===== src/rtl/hilo_pkg.sv =====
// Shared definitions for the HI/LO multiply/divide sequencer.
package hilo_pkg;

  localparam int unsigned HILO_WIDTH = 32;
  localparam int unsigned HILO_ITER  = HILO_WIDTH;

  typedef enum logic [2:0] {
    OP_MULT  = 3'b000,
    OP_MULTU = 3'b001,
    OP_DIV   = 3'b010,
    OP_DIVU  = 3'b011,
    OP_MTHI  = 3'b100,
    OP_MTLO  = 3'b101,
    OP_MADD  = 3'b110,
    OP_MSUB  = 3'b111
  } op_e;

  typedef enum logic [2:0] {
    ST_IDLE,
    ST_MUL,
    ST_DIV,
    ST_FIX,
    ST_DONE
  } state_e;

  function automatic int unsigned cnt_width(input int unsigned iter);
    return (iter > 1) ? $clog2(iter) : 1;
  endfunction

endpackage


===== src/rtl/muldiv_iter_core.sv =====
// Radix-2 iterative core: unsigned shift-add multiply or restoring divide,
// one step per cycle on a 2*WIDTH accumulator.
module muldiv_iter_core
  import hilo_pkg::*;
#(
  parameter int unsigned WIDTH = HILO_WIDTH,
  parameter int unsigned ITER  = HILO_ITER
) (
  input  logic               clk,
  input  logic               rst_n,
  input  logic               load,
  input  logic               step,
  input  logic               is_div,
  input  logic [WIDTH-1:0]   a_in,
  input  logic [WIDTH-1:0]   b_in,
  output logic [2*WIDTH-1:0] acc,
  output logic               last
);

  localparam int unsigned CNT_W = cnt_width(ITER);

  logic [WIDTH-1:0]   operand;
  logic               div_mode;
  logic [CNT_W-1:0]   cnt;
  logic [WIDTH:0]     mul_sum;
  logic [WIDTH:0]     div_trial;
  logic [WIDTH:0]     div_diff;
  logic [2*WIDTH-1:0] acc_next;

  // Multiply: {partial, multiplier} shifts right, carry kept in mul_sum MSB.
  // Divide: {remainder, dividend} shifts left, quotient bits enter at bit 0.
  always_comb begin
    mul_sum   = {1'b0, acc[2*WIDTH-1:WIDTH]} + (acc[0] ? {1'b0, operand} : '0);
    div_trial = acc[2*WIDTH-1:WIDTH-1];
    div_diff  = div_trial - {1'b0, operand};
    acc_next  = {mul_sum, acc[WIDTH-1:1]};
    if (div_mode) begin
      if (!div_diff[WIDTH]) begin
        acc_next = {div_diff[WIDTH-1:0], acc[WIDTH-2:0], 1'b1};
      end else begin
        acc_next = {div_trial[WIDTH-1:0], acc[WIDTH-2:0], 1'b0};
      end
    end
  end

  always_ff @(posedge clk or negedge rst_n) begin
    if (!rst_n) begin
      acc      <= '0;
      operand  <= '0;
      div_mode <= 1'b0;
      cnt      <= '0;
    end else if (load) begin
      acc      <= {{WIDTH{1'b0}}, a_in};
      operand  <= b_in;
      div_mode <= is_div;
      cnt      <= '0;
    end else if (step) begin
      acc <= acc_next;
      cnt <= cnt + CNT_W'(1);
    end
  end

  assign last = (cnt == CNT_W'(ITER - 1));

endmodule


===== src/rtl/hilo_muldiv_ctrl.sv =====
// EX-stage HI/LO owner: sequences multi-cycle mul/div, applies sign fix-up,
// MADD/MSUB accumulation, and requests pipeline stalls while busy.
module hilo_muldiv_ctrl
  import hilo_pkg::*;
#(
  parameter int unsigned WIDTH = HILO_WIDTH,
  parameter int unsigned ITER  = WIDTH
) (
  input  logic             Clk,
  input  logic             Rst_n,
  input  logic             Start,
  input  logic [2:0]       Op,
  input  logic [WIDTH-1:0] A,
  input  logic [WIDTH-1:0] B,
  input  logic             HiLoRead,
  input  logic             Flush,
  output logic [WIDTH-1:0] HI,
  output logic [WIDTH-1:0] LO,
  output logic             Busy,
  output logic             Done,
  output logic             DivZero,
  output logic             Stall
);

  state_e             state;
  op_e                op_in;
  op_e                op_q;
  logic               res_sign;
  logic               rem_sign;
  logic               div_zero_q;
  logic               accept;
  logic               is_mul_op;
  logic               is_div_op;
  logic               is_signed_op;
  logic [WIDTH-1:0]   mag_a;
  logic [WIDTH-1:0]   mag_b;
  logic               core_load;
  logic               core_step;
  logic               core_last;
  logic [2*WIDTH-1:0] core_acc;
  logic [2*WIDTH-1:0] prod_signed;
  logic [2*WIDTH-1:0] hilo_fix;
  logic [WIDTH-1:0]   quot;
  logic [WIDTH-1:0]   rem;
  logic [WIDTH-1:0]   quot_fix;
  logic [WIDTH-1:0]   rem_fix;

  assign op_in        = op_e'(Op);
  assign is_mul_op    = op_in inside {OP_MULT, OP_MULTU, OP_MADD, OP_MSUB};
  assign is_div_op    = op_in inside {OP_DIV, OP_DIVU};
  assign is_signed_op = op_in inside {OP_MULT, OP_DIV, OP_MADD, OP_MSUB};
  assign mag_a        = (is_signed_op && A[WIDTH-1]) ? -A : A;
  assign mag_b        = (is_signed_op && B[WIDTH-1]) ? -B : B;

  assign Busy  = (state == ST_MUL) || (state == ST_DIV) || (state == ST_FIX);
  assign Stall = Busy & (Start | HiLoRead);

  // A new op may enter from IDLE or in the DONE cycle; Flush always wins.
  assign accept    = Start && !Flush && ((state == ST_IDLE) || (state == ST_DONE));
  assign core_load = accept && (is_mul_op || is_div_op);
  assign core_step = ((state == ST_MUL) || (state == ST_DIV)) && !Flush;

  muldiv_iter_core #(
    .WIDTH (WIDTH),
    .ITER  (ITER)
  ) u_core (
    .clk    (Clk),
    .rst_n  (Rst_n),
    .load   (core_load),
    .step   (core_step),
    .is_div (is_div_op),
    .a_in   (mag_a),
    .b_in   (mag_b),
    .acc    (core_acc),
    .last   (core_last)
  );

  // Divide-by-zero: the core naturally yields remainder |A| (sign-fixed back
  // to A) and an all-ones quotient magnitude; only LO needs overriding.
  always_comb begin
    prod_signed = res_sign ? -core_acc : core_acc;
    quot        = core_acc[WIDTH-1:0];
    rem         = core_acc[2*WIDTH-1:WIDTH];
    quot_fix    = div_zero_q ? '1 : (res_sign ? -quot : quot);
    rem_fix     = rem_sign ? -rem : rem;
    case (op_q)
      OP_MADD:         hilo_fix = {HI, LO} + prod_signed;
      OP_MSUB:         hilo_fix = {HI, LO} - prod_signed;
      OP_DIV, OP_DIVU: hilo_fix = {rem_fix, quot_fix};
      default:         hilo_fix = prod_signed;
    endcase
  end

  always_ff @(posedge Clk or negedge Rst_n) begin
    if (!Rst_n) begin
      state      <= ST_IDLE;
      HI         <= '0;
      LO         <= '0;
      Done       <= 1'b0;
      DivZero    <= 1'b0;
      op_q       <= OP_MULT;
      res_sign   <= 1'b0;
      rem_sign   <= 1'b0;
      div_zero_q <= 1'b0;
    end else begin
      Done <= 1'b0;
      case (state)
        ST_IDLE, ST_DONE: begin
          state <= ST_IDLE;
          if (accept) begin
            DivZero    <= 1'b0;
            op_q       <= op_in;
            res_sign   <= is_signed_op & (A[WIDTH-1] ^ B[WIDTH-1]);
            rem_sign   <= is_signed_op & A[WIDTH-1];
            div_zero_q <= is_div_op && (B == '0);
            case (op_in)
              OP_MTHI:         HI <= A;
              OP_MTLO:         LO <= A;
              OP_DIV, OP_DIVU: state <= ST_DIV;
              default:         state <= ST_MUL;
            endcase
          end
        end
        ST_MUL, ST_DIV: begin
          if (Flush) begin
            state <= ST_IDLE;
          end else if (core_last) begin
            state <= ST_FIX;
          end
        end
        ST_FIX: begin
          if (Flush) begin
            state <= ST_IDLE;
          end else begin
            {HI, LO} <= hilo_fix;
            Done     <= 1'b1;
            DivZero  <= div_zero_q;
            state    <= ST_DONE;
          end
        end
        default: state <= ST_IDLE;
      endcase
    end
  end

endmodule

===== config.mk =====
export PLATFORM = ihp-sg13g2
export DESIGN_NAME = hilo_muldiv_ctrl
export DESIGN_NICKNAME = d
export VERILOG_FILES = /design/src/rtl/hilo_pkg.sv /design/src/rtl/muldiv_iter_core.sv /design/src/rtl/hilo_muldiv_ctrl.sv
export SDC_FILE = /design/constraint.sdc
export NUM_CORES = 1
export LEC_CHECK = 0
export ABC_AREA = 1
export BUFFER_PORTS_ARGS = -buffer_cell sg13g2_buf_4
export CORE_UTILIZATION = 25
export DETAILED_ROUTE_END_ITERATION = 10
export PLACE_DENSITY_LB_ADDON = 0.12
export SETUP_SLACK_MARGIN = 0.5
export SYNTH_ARGS = -nofsm -noshare
export SYNTH_HDL_FRONTEND = slang
export SYNTH_SLANG_ARGS = --single-unit

===== constraint.sdc =====
create_clock -name Clk -period 7.43 [get_ports Clk]
set_input_delay 0 -clock Clk [delete_from_list [all_inputs] [get_ports Clk]]
set_output_delay 0 -clock Clk [all_outputs]
set_load 0.05 [all_outputs]

==> impl_metrics.json, run 1 <==
{
  "run_status": "finished with violations",
  "failed_checks": "max-fanout violations",
  "ios": 140,
  "hpwl_um": 83470,
  "ir_drop_mv": 7.761,
  "synth-seq-area-share": 0.2559,
  "clkSlewWorstSetupHoldPaths_ns": 0.02,
  "cts_tree": "built",
  "fmax_mhz": 170.5,
  "synth_simple_gate_area_frac": 0.3058,
  "setup_viol": 0,
  "ctsLongestPathBuffers": 3,
  "numPortBuffers": 139,
  "cpMostUsedCell": "nand2_2",
  "postCtsResizedCells": 0,
  "worst_pin_slew_ns": 0.7573,
  "drcViolationCount": 0,
  "drive_gt1_frac": 0.08073,
  "synth_comb_area_leader": "simple AND/OR/NAND/NOR gates",
  "dp_slack_ns": 1.648,
  "grt_overflow": 0,
  "wl_um": 99850,
  "grtUsageTotal": 0.07907,
  "viasPerCell": 6.072,
  "crit_slowest_cell": "nor3_2",
  "grt_pass1_wl_um": 150000,
  "fin_crit_sh": 0.7894,
  "power.total_mw": 8.679,
  "grt_start_max_net_pins": 17,
  "synthesis.area_um2": 33890,
  "syn-num-nets": 3213,
  "skew_ns": 0.008672,
  "drv_cap": 0,
  "wl_per_cell_um": 29.20,
  "synth.area.mux_share": 0,
  "synthXorXnorAreaFrac": 0.07581,
  "cp-start-kind": "flip-flop",
  "syn_to_final_growth_pct": 16.35,
  "avgSynthCellArea_um2": 10.79,
  "postRouteAntennaNets": 0,
  "drt_iter0_drc": 882,
  "fin_hold_ws_ns": 0.1956,
  "antenna_found_initial": 0,
  "cts_sinks": 177,
  "die_w_um": 403.2,
  "maxSlewViolCount": 0,
  "clk_latency_ns": 0.32,
  "taps": 0,
  "end_kind": "flip-flop",
  "p_leak_nw": 6098,
  "powerDensity_nw_per_um2": 220.1,
  "cts_buffers": 49,
  "rsz0062_at_grt": "false",
  "ys_ff_latch": 177,
  "hp-class": "in -> reg",
  "rows": 97,
  "critPathKind": "reg -> reg",
  "dieArea_um2": 162600,
  "final_net_count": 3478,
  "setup_tns_ns": 0,
  "cts-root-buf": "buf_16",
  "dr_total_vias": 20760,
  "yosysWarnings": 1,
  "relSlewSlack": 0.6980,
  "dieHeight_um": 403.2,
  "h-tree-depth": 5,
  "setup_ws_ns": 1.565,
  "utilization": 0.2925,
  "routabilityCongestion": 0.4843,
  "start_util": 0.2514,
  "drv_fanout": 1,
  "cp.required_ns": 7.62,
  "diodes": 0,
  "netlist_instances": 3141,
  "drtPass1Iterations": 4,
  "grt_pass1_vias": 21420,
  "cp_slowest_stage_delay_ns": 0.23,
  "core_um2": 134800,
  "worstPathMaxFanout": 8,
  "period_needed_ns": 5.865,
  "final_hold_viol_count": 0,
  "ys_types": 32,
  "synth-main-ff-cell": "dfrbpq_1",
  "cp.arrival_ns": 6.05,
  "synth-compound-area-share": 0.2499
}
Yosys cell counts, types with 11 or more instances:
master    count  area, um^2
nand3_1     147        1334
nor3_1       49       444.5
a22oi_1     118        1280
nand2_1     369        2678
nor2_2       23       250.4
o21ai_1     399        3620
nor2b_1      32       290.3
and2_1       20       181.4
xor2_1       38       551.6
a21oi_1     325        2948
dfrbpq_1    177        8671
a21o_1       33       419.1
nand2b_1     93       843.7
xnor2_1     139        2018
buf_1       200        1452
nor2_1      481        3491
inv_1       383        2085
a221oi_1     11       159.7
nand2_2      47       511.7
metrics by stage:
| step | instance area, um^2 | instances |
|---|---|---|
| 2_1_floorplan | 33890 | 3141 |
| 3_3_place_gp | 35760 | 3271 |
| 3_5_place_dp | 35760 | 3271 |
| 4_1_cts | 39440 | 3419 |
| 5_1_grt | 39440 | 3419 |
| 6_report | 39440 | 3419 |
worst paths after layout:
| check | start | to | slack (ns) | cells past startpoint |
|---|---|---|---|---|
| max | u_core.acc[1]$_DFFE_PN0P_ | HI[31]$_DFFE_PN0P_ | 1.56 | 58 |
| min | Flush | state[2]$_DFFE_PN0P_ | 0.20 | 3 |
| max reg2reg | u_core.acc[1]$_DFFE_PN0P_ | HI[31]$_DFFE_PN0P_ | 1.56 | 58 |
| min reg2reg | u_core.cnt[4]$_DFFE_PN0P_ | u_core.cnt[4]$_DFFE_PN0P_ | 0.30 | 2 |
| max in group asynchronous | Rst_n | u_core.acc[60]$_DFFE_PN0P_ | 5.79 | 7 |
| min in group asynchronous | Rst_n | LO[15]$_DFFE_PN0P_ | 0.31 | 2 |
layout make-up:
type	count	area (um^2)
Sequential cell	177	8671
Multi-Input combinational cell	2355	21410
Inverter	394	2168
Clock buffer	49	2223
Fill cell	9533	95380
Timing Repair Buffer	429	4884
Clock inverter	15	81.65
state kept, by name, summed over array words and instances, names as in the netlist, 3 cells and up:
name / flops
u_core.acc: 64
HI: 32
LO: 32
u_core.operand: 32
u_core.cnt: 5
op_q: 3
state: 3
metal layers:
| metal | vias to the layer above | part of all wire | routed length (um) | GRT usage |
|---|---|---|---|---|
| Metal2 | 9579 | 0.50 | 49550 | 0.1776 |
| Metal1 | 10890 | - | - | - |
| Metal4 | 0 | 0.016 | 1609 | 0 |
| Metal3 | 288 | 0.49 | 48680 | 0.1413 |
| Metal5 | - | 0 | 0 | 0 |
cell usage in the layout (no fill, tap or decap):
cell,Yosys,layout
a221oi_1,11,11
buf_1,200,206
o21ai_1,399,399
nand3b_1,6,6
nand4_1,8,8
nand3_1,147,147
dfrbpq_1,177,177
buf_16,0,49
nand2b_1,93,93
and3_1,4,4
nor3_1,49,49
nor3_2,3,3
nor2b_2,1,1
a22oi_1,118,118
or2_1,1,1
nand2_2,47,47
a21oi_2,3,3
inv_4,1,1
a21oi_1,325,325
inv_1,383,398
nor2_1,481,481
nor2b_1,32,32
dlygate4sd3_1,0,84
and2_1,20,20
nor4_1,5,5
nand2_1,369,369
xor2_1,38,38
inv_2,10,10
a21o_1,33,33
buf_4,3,139
nor2_2,23,23
xnor2_1,139,139
worst max-delay path: cells and delay by family, from the launching register on:
kind / cells / cell delay (ns)
AND/OR/NAND/NOR: 47 / 4.52
AO/OA/AOI/OAI: 3 / 0.19
flip-flops: 1 / 0.21
buffers and inverters: 7 / 0.69
XOR/XNOR: 1 / 0.10
logic make-up after synthesis:
kind of cell    count (synthesis)
simple gates                 1289
compound gates                889
buf+inv                       609
xor+xnor                      177
flops                         177
report_power, final:
part | switching, mW | internal (mW)
Clock | 0.417 | 0.962
Sequential | 0.323 | 1.86
Combinational | 3.28 | 1.82
Total | 4.02 | 4.65
what timing repair did:
item | in CTS | in global routing
hold endpoints to repair | 135 | 0
hold buffers | 84 | 0
setup buffers | 0 | 0
(Power assumes the default switching activity.)
==> run 2, diff against run 1 <==
ABC_AREA = 0   (was 1)
clock period = 5.21 ns   (was 7.43 ns; I/O delays follow)
==> run 2 against run 1 <==
Effect of this change:
- the flow still finishes with violations (max-fanout violations)
- die area up 12%
- sequential share of layout area down 2.1 points
- power up 35%
- critical path depth down 26
- non-clock buffer count up 208
- clock power up 44%
- via count up 11%
- sequential cell count unchanged
- routed wire length up 21%
- combinational power up 31%
- sequential power up 39%
- largest cell class unchanged
- critical endpoint is now HI[30]$_DFFE_PN0P_
- fmax up 29%
==> impl_metrics.json, run 2 <==
{
  "wl_per_cell_um": 34.29,
  "drv_fanout": 1,
  "grt_overflow": 0,
  "taps": 0,
  "cp.required_ns": 5.41,
  "dr.max_layer_used": "Metal5",
  "h-tree-depth": 5,
  "largest_register": "u_core.acc",
  "numPortBuffers": 139,
  "largest_register_ffs": 64,
  "grt_pass1_vias": 22690,
  "netlist.area_leader.share": 0.2256,
  "wl_metal2_um": 59400,
  "routabilityCongestion": 0.4867,
  "diodes": 0,
  "drive_gt1_frac": 0.08033,
  "p_leak_nw": 6967,
  "cp.arrival_ns": 4.74,
  "drtPass1Iterations": 5,
  "fmax_mhz": 220.3,
  "synth-seq-area-share": 0.2256,
  "grt_start_max_net_pins": 17,
  "drt_iter0_drc": 1542,
  "syn-num-nets": 3336,
  "dp.cells": 3277,
  "wl_um": 120800,
  "setup_tns_ns": 0,
  "maxSlewViolCount": 0,
  "worst_pin_slew_ns": 0.8807,
  "hp-class": "in -> reg",
  "drv_cap": 0,
  "synth.area.top_cells": "dfrbpq_1, o21ai_1, xnor2_1",
  "relSlewSlack": 0.6488,
  "clkSlewWorstSetupHoldPaths_ns": 0.02,
  "reg2reg_depth": 32,
  "min_to": "state[2]$_DFFE_PN0P_",
  "synth.most_common_cell": "o21ai_1",
  "dr_total_vias": 23000,
  "grtUsageTotal": 0.08445,
  "run_status": "finished with violations",
  "ctsLongestPathBuffers": 3,
  "cp-start-kind": "flip-flop",
  "cp_slowest_stage_delay_ns": 0.26,
  "antenna_found_initial": 4,
  "failed_checks": "max-fanout violations",
  "finalNonFillerCells": 3523,
  "dr_wl_metal4_um": 4231,
  "dieArea_um2": 182400,
  "cts_tree": "built",
  "dp_slack_ns": 0.2566,
  "crit_slowest_cell": "and4_2",
  "syn_to_final_growth_pct": 13.85,
  "netlist_instances": 3264,
  "worstPathMaxFanout": 8,
  "viasPerCell": 6.528,
  "synthesis.area_um2": 38430,
  "postRouteAntennaNets": 0,
  "grt_pass1_wl_um": 174400,
  "avgSynthCellArea_um2": 11.78,
  "ir_drop_mv": 6.552,
  "final_hold_viol_count": 0,
  "fin_crit_sh": 0.8711,
  "start_util": 0.2520,
  "period_needed_ns": 4.538,
  "ys_types": 37,
  "fin_hold_ws_ns": 0.2190,
  "min_from": "Flush",
  "synth_largest_area_cell": "dfrbpq_1",
  "hpwl_um": 99480,
  "r2r_slack_ns": 0.67,
  "cts_buffers": 49,
  "powerDensity_nw_per_um2": 267.5,
  "layout_commonest_cell": "o21ai_1",
  "reg2reg_from": "u_core.acc[0]$_DFFE_PN0P_",
  "die_w_um": 427.1,
  "final_net_count": 3582,
  "cpMostUsedCell": "buf_2",
  "dieHeight_um": 427.1,
  "yosysWarnings": 1,
  "critPathKind": "reg -> reg",
  "skew_ns": 0.02012,
  "core_um2": 152500,
  "clk_latency_ns": 0.33,
  "hold_depth": 3,
  "drcViolationCount": 0,
  "cts-root-buf": "buf_16",
  "setup_ws_ns": 0.6717,
  "ys_ff_latch": 177,
  "ios": 140,
  "synth_commonest_cells": "o21ai_1, nand2_1, buf_1",
  "cts_sinks": 177,
  "rsz0062_at_grt": "true",
  "rows": 103,
  "power.total_mw": 11.71,
  "dr_wl_metal3_um": 57100,
  "synth-main-ff-cell": "dfrbpq_1",
  "layout_common_cells": "o21ai_1, nand2_1, buf_1",
  "setup_viol": 0,
  "end_kind": "flip-flop",
  "reg2reg_to": "HI[30]$_DFFE_PN0P_"
}
-- run 2: layer usage --
metal	track usage	vias up
Metal3	0.1457	608
Metal2	0.1936	10780
Metal1	-	11600
Metal5	0	-
Metal4	0.002516	8
-- run 2: logic make-up after synthesis --
family          Yosys count  synth area share
xor+xnor                389            0.1469
compound gates          915            0.2403
flops                   177            0.2256
simple gates           1216            0.2678
mux                      17          0.008026
buf+inv                 550            0.1113
-- run 2: repair_timing --
item / in CTS / in global routing
setup endpoints to repair: 36 / 47
endpoints found under the hold margin: 126 / 0
setup buffers: 16 / 80
pin swaps: 7 / 65
hold buffers: 86 / 0
resized for setup: 3 / 47
-- run 2: how the worst max path moves through the flow --
| stage | startpoint | endpoint | slack (ns) | cells after the start |
|---|---|---|---|---|
| finish | u_core.acc[0]$_DFFE_PN0P_ | HI[30]$_DFFE_PN0P_ | 0.67 | 32 |
| global placement | op_q[2]$_DFFE_PN0P_ | HI[3]$_DFFE_PN0P_ | 0.38 | 28 |
| CTS | u_core.operand[1]$_DFFE_PN0P_ | u_core.acc[32]$_DFFE_PN0P_ | 0.52 | 28 |
| floorplan | u_core.acc[5]$_DFFE_PN0P_ | HI[29]$_DFFE_PN0P_ | 1.05 | 34 |
| detailed placement | u_core.operand[1]$_DFFE_PN0P_ | u_core.acc[34]$_DFFE_PN0P_ | 0.26 | 26 |
| global route | u_core.acc[2]$_DFFE_PN0P_ | HI[30]$_DFFE_PN0P_ | 0.44 | 32 |
-- run 2: stage by stage --
stage	instance area [um^2]	utilization
finish	43760	0.2869
global route	43760	0.2869
CTS	42930	0.2815
detailed placement	39060	0.2561
global placement	39060	0.2561
floorplan	38430	-
-- run 2: layout make-up --
type	count	area (um^2)
clock inverter	15	81.65
sequential	177	8686
multi-input combinational	2537	25670
fill	10710	108700
clock buffer	49	2223
timing repair buffer	637	6512
inverter	108	587.9
-- run 2: critical path: cells and delay by family (launching register included) --
| family | cells | cell delay, ns |
|---|---|---|
| buffers and inverters | 7 | 0.80 |
| AND/OR/NAND/NOR | 14 | 1.88 |
| flip-flops | 1 | 0.24 |
| XOR/XNOR | 1 | 0.14 |
| AO/OA/AOI/OAI | 10 | 1.36 |
-- run 2: report_power, final --
| group | internal [mW] | switching [mW] |
|---|---|---|
| sequential | 2.51 | 0.528 |
| clock | 1.37 | 0.610 |
| combinational | 2.62 | 4.06 |
| total | 6.50 | 5.20 |
==> run 3, diff against run 2 <==
CAP_MARGIN = 20   (was not set)
CORE_UTILIZATION = 40   (was 25)
==> run 3 against run 2 <==
Effect of this change:
- the run still ends with max-fanout violations unresolved
- combinational power down 3%
- global-route usage up 3.0 points
- hold slack worse by 0.13 ns
- power down 2.0%
- register-to-register slack better by 0.12 ns
- routed wire length down 12%
- sequential power about the same
- non-clock buffer count down 30
- fmax up 2.6%
- via count up 1.3%
- first-iteration DRC count up 12%
- sequential share of layout area up 0.11 points
- critical path type unchanged
- largest cell class unchanged
- highest routed layer unchanged
==> impl_metrics.json, run 3 (same netlist as run 2, synthesis figures left out) <==
{
  "run_status": "finished with violations",
  "failed_checks": "max-fanout violations",
  "diodes": 0,
  "core_um2": 94790,
  "dp_slack_ns": 0.2265,
  "drive_gt1_frac": 0.07558,
  "syn_to_final_growth_pct": 13.07,
  "setup_tns_ns": 0,
  "period_needed_ns": 4.422,
  "drt_iter0_drc": 1730,
  "grtUsageTotal": 0.1142,
  "cp.arrival_ns": 4.61,
  "reg2reg_depth": 28,
  "postRouteAntennaNets": 0,
  "antenna_found_initial": 0,
  "wl_per_cell_um": 30.54,
  "cp.required_ns": 5.40,
  "routabilityCongestion": 0.5261,
  "die_w_um": 345.0,
  "cp-start-kind": "flip-flop",
  "ios": 140,
  "taps": 0,
  "relSlewSlack": 0.7204,
  "cts_sinks": 177,
  "dieArea_um2": 119000,
  "grt_overflow": 0,
  "grt_start_max_net_pins": 17,
  "drcViolationCount": 0,
  "worstPathMaxFanout": 8,
  "grt_pass1_vias": 21990,
  "p_leak_nw": 3429,
  "ctsLongestPathBuffers": 3,
  "clkSlewWorstSetupHoldPaths_ns": 0.02,
  "fin_crit_sh": 0.8487,
  "largest_register": "u_core.acc",
  "h-tree-depth": 5,
  "numPortBuffers": 139,
  "drv_cap": 0,
  "layout_commonest_cell": "o21ai_1",
  "clk_latency_ns": 0.32,
  "rsz0062_at_grt": "false",
  "cts_tree": "built",
  "powerDensity_nw_per_um2": 264.0,
  "grt_pass1_wl_um": 157600,
  "hp-class": "in -> async",
  "layout_common_cells": "o21ai_1, nand2_1, buf_1",
  "setup_ws_ns": 0.7883,
  "cts-root-buf": "buf_16",
  "viasPerCell": 6.668,
  "start_util": 0.4055,
  "end_kind": "flip-flop",
  "setup_viol": 0,
  "dr_total_vias": 23290,
  "skew_ns": 0.006479,
  "hpwl_um": 86620,
  "maxSlewViolCount": 0,
  "drtPass1Iterations": 5,
  "worst_pin_slew_ns": 0.7010,
  "dieHeight_um": 345.0,
  "rows": 81,
  "cpMostUsedCell": "nand4_1",
  "cp_slowest_stage_delay_ns": 0.30,
  "drv_fanout": 1,
  "final_net_count": 3552,
  "wl_um": 106700,
  "fmax_mhz": 226.2,
  "ir_drop_mv": 7.816,
  "cts_buffers": 49,
  "critPathKind": "reg -> reg",
  "crit_slowest_cell": "and4_2",
  "final_hold_viol_count": 0,
  "largest_register_ffs": 64
}
run 3: cell count changes in the layout (fill, tap and decap cells not counted), moves of 2 or more:
cell	before	now
nand2_2	3	1
nor4_1	20	22
dlygate4sd3_1	86	83
nand2_1	392	394
buf_1	377	357
buf_4	143	148
nor4_2	11	9
dfrbpq_1	169	175
dfrbpq_2	8	2
buf_2	30	19
run 3: worst paths after layout:
check	slack, ns	endpoint	startpoint
setup / recovery	0.79	HI[30]$_DFFE_PN0P_	u_core.acc[4]$_DFFE_PN0P_
setup reg to reg	0.79	HI[30]$_DFFE_PN0P_	u_core.acc[4]$_DFFE_PN0P_
hold / removal	0.09	HI[0]$_DFFE_PN0P_	Rst_n
min in group Clk	0.21	state[2]$_DFFE_PN0P_	Flush
hold reg to reg	0.29	u_core.operand[9]$_DFFE_PN0P_	u_core.operand[9]$_DFFE_PN0P_
max in group asynchronous	3.93	HI[5]$_DFFE_PN0P_	Rst_n
run 3: cell type report:
type,instances,area (um^2)
Clock inverter,15,81.65
Clock buffer,49,2223
Timing Repair Buffer,607,6267
Fill cell,5972,51340
Sequential cell,177,8675
Multi-Input combinational cell,2537,25620
Inverter,108,587.9
run 3: power breakdown:
part	internal, mW	switching (mW)
Clock	1.37	0.581
Combinational	2.58	3.91
Sequential	2.51	0.523
Total	6.46	5.01
run 3: per-layer routing:
metal | track usage | wire [um] | share of wire | up-vias
Metal2 | 0.2786 | 52630 | 0.49 | 10850
Metal1 | - | - | - | 11540
Metal3 | 0.1814 | 46650 | 0.44 | 890
Metal4 | 0.006162 | 7364 | 0.069 | 10
Metal5 | 0 | 31 | 0.00029 | -
run 3: worst max-delay path, delay by kind of cell (launching register included):
| family | cells | cell delay [ns] |
|---|---|---|
| and+or+nand+nor | 13 | 1.97 |
| buffers and inverters | 3 | 0.37 |
| AOI/OAI and AO/OA | 11 | 1.56 |
| xor gates and xnor gates | 1 | 0.14 |
| DFF | 1 | 0.24 |
run 3: metrics by stage:
stage                     area (um^2)  power, mW  instances  hold slack [ns]    util
after floorplan                 38430      7.883       3264          0.09557       -
after global placement          39080      9.147       3280           0.1577  0.4123
after detailed placement        39080      9.251       3280           0.1591  0.4123
after CTS                       42840      11.30       3439          0.06786  0.4519
after global routing            43460      12.24       3493          0.09468  0.4584
final                           43460      11.47       3493          0.08985  0.4584
run 3: what timing repair did:
item,CTS,global route
pin swaps,6,46
endpoints found under the setup margin,38,44
gates resized for setup,0,39
setup buffers,12,54
hold endpoints to repair,129,0
hold buffers,83,0
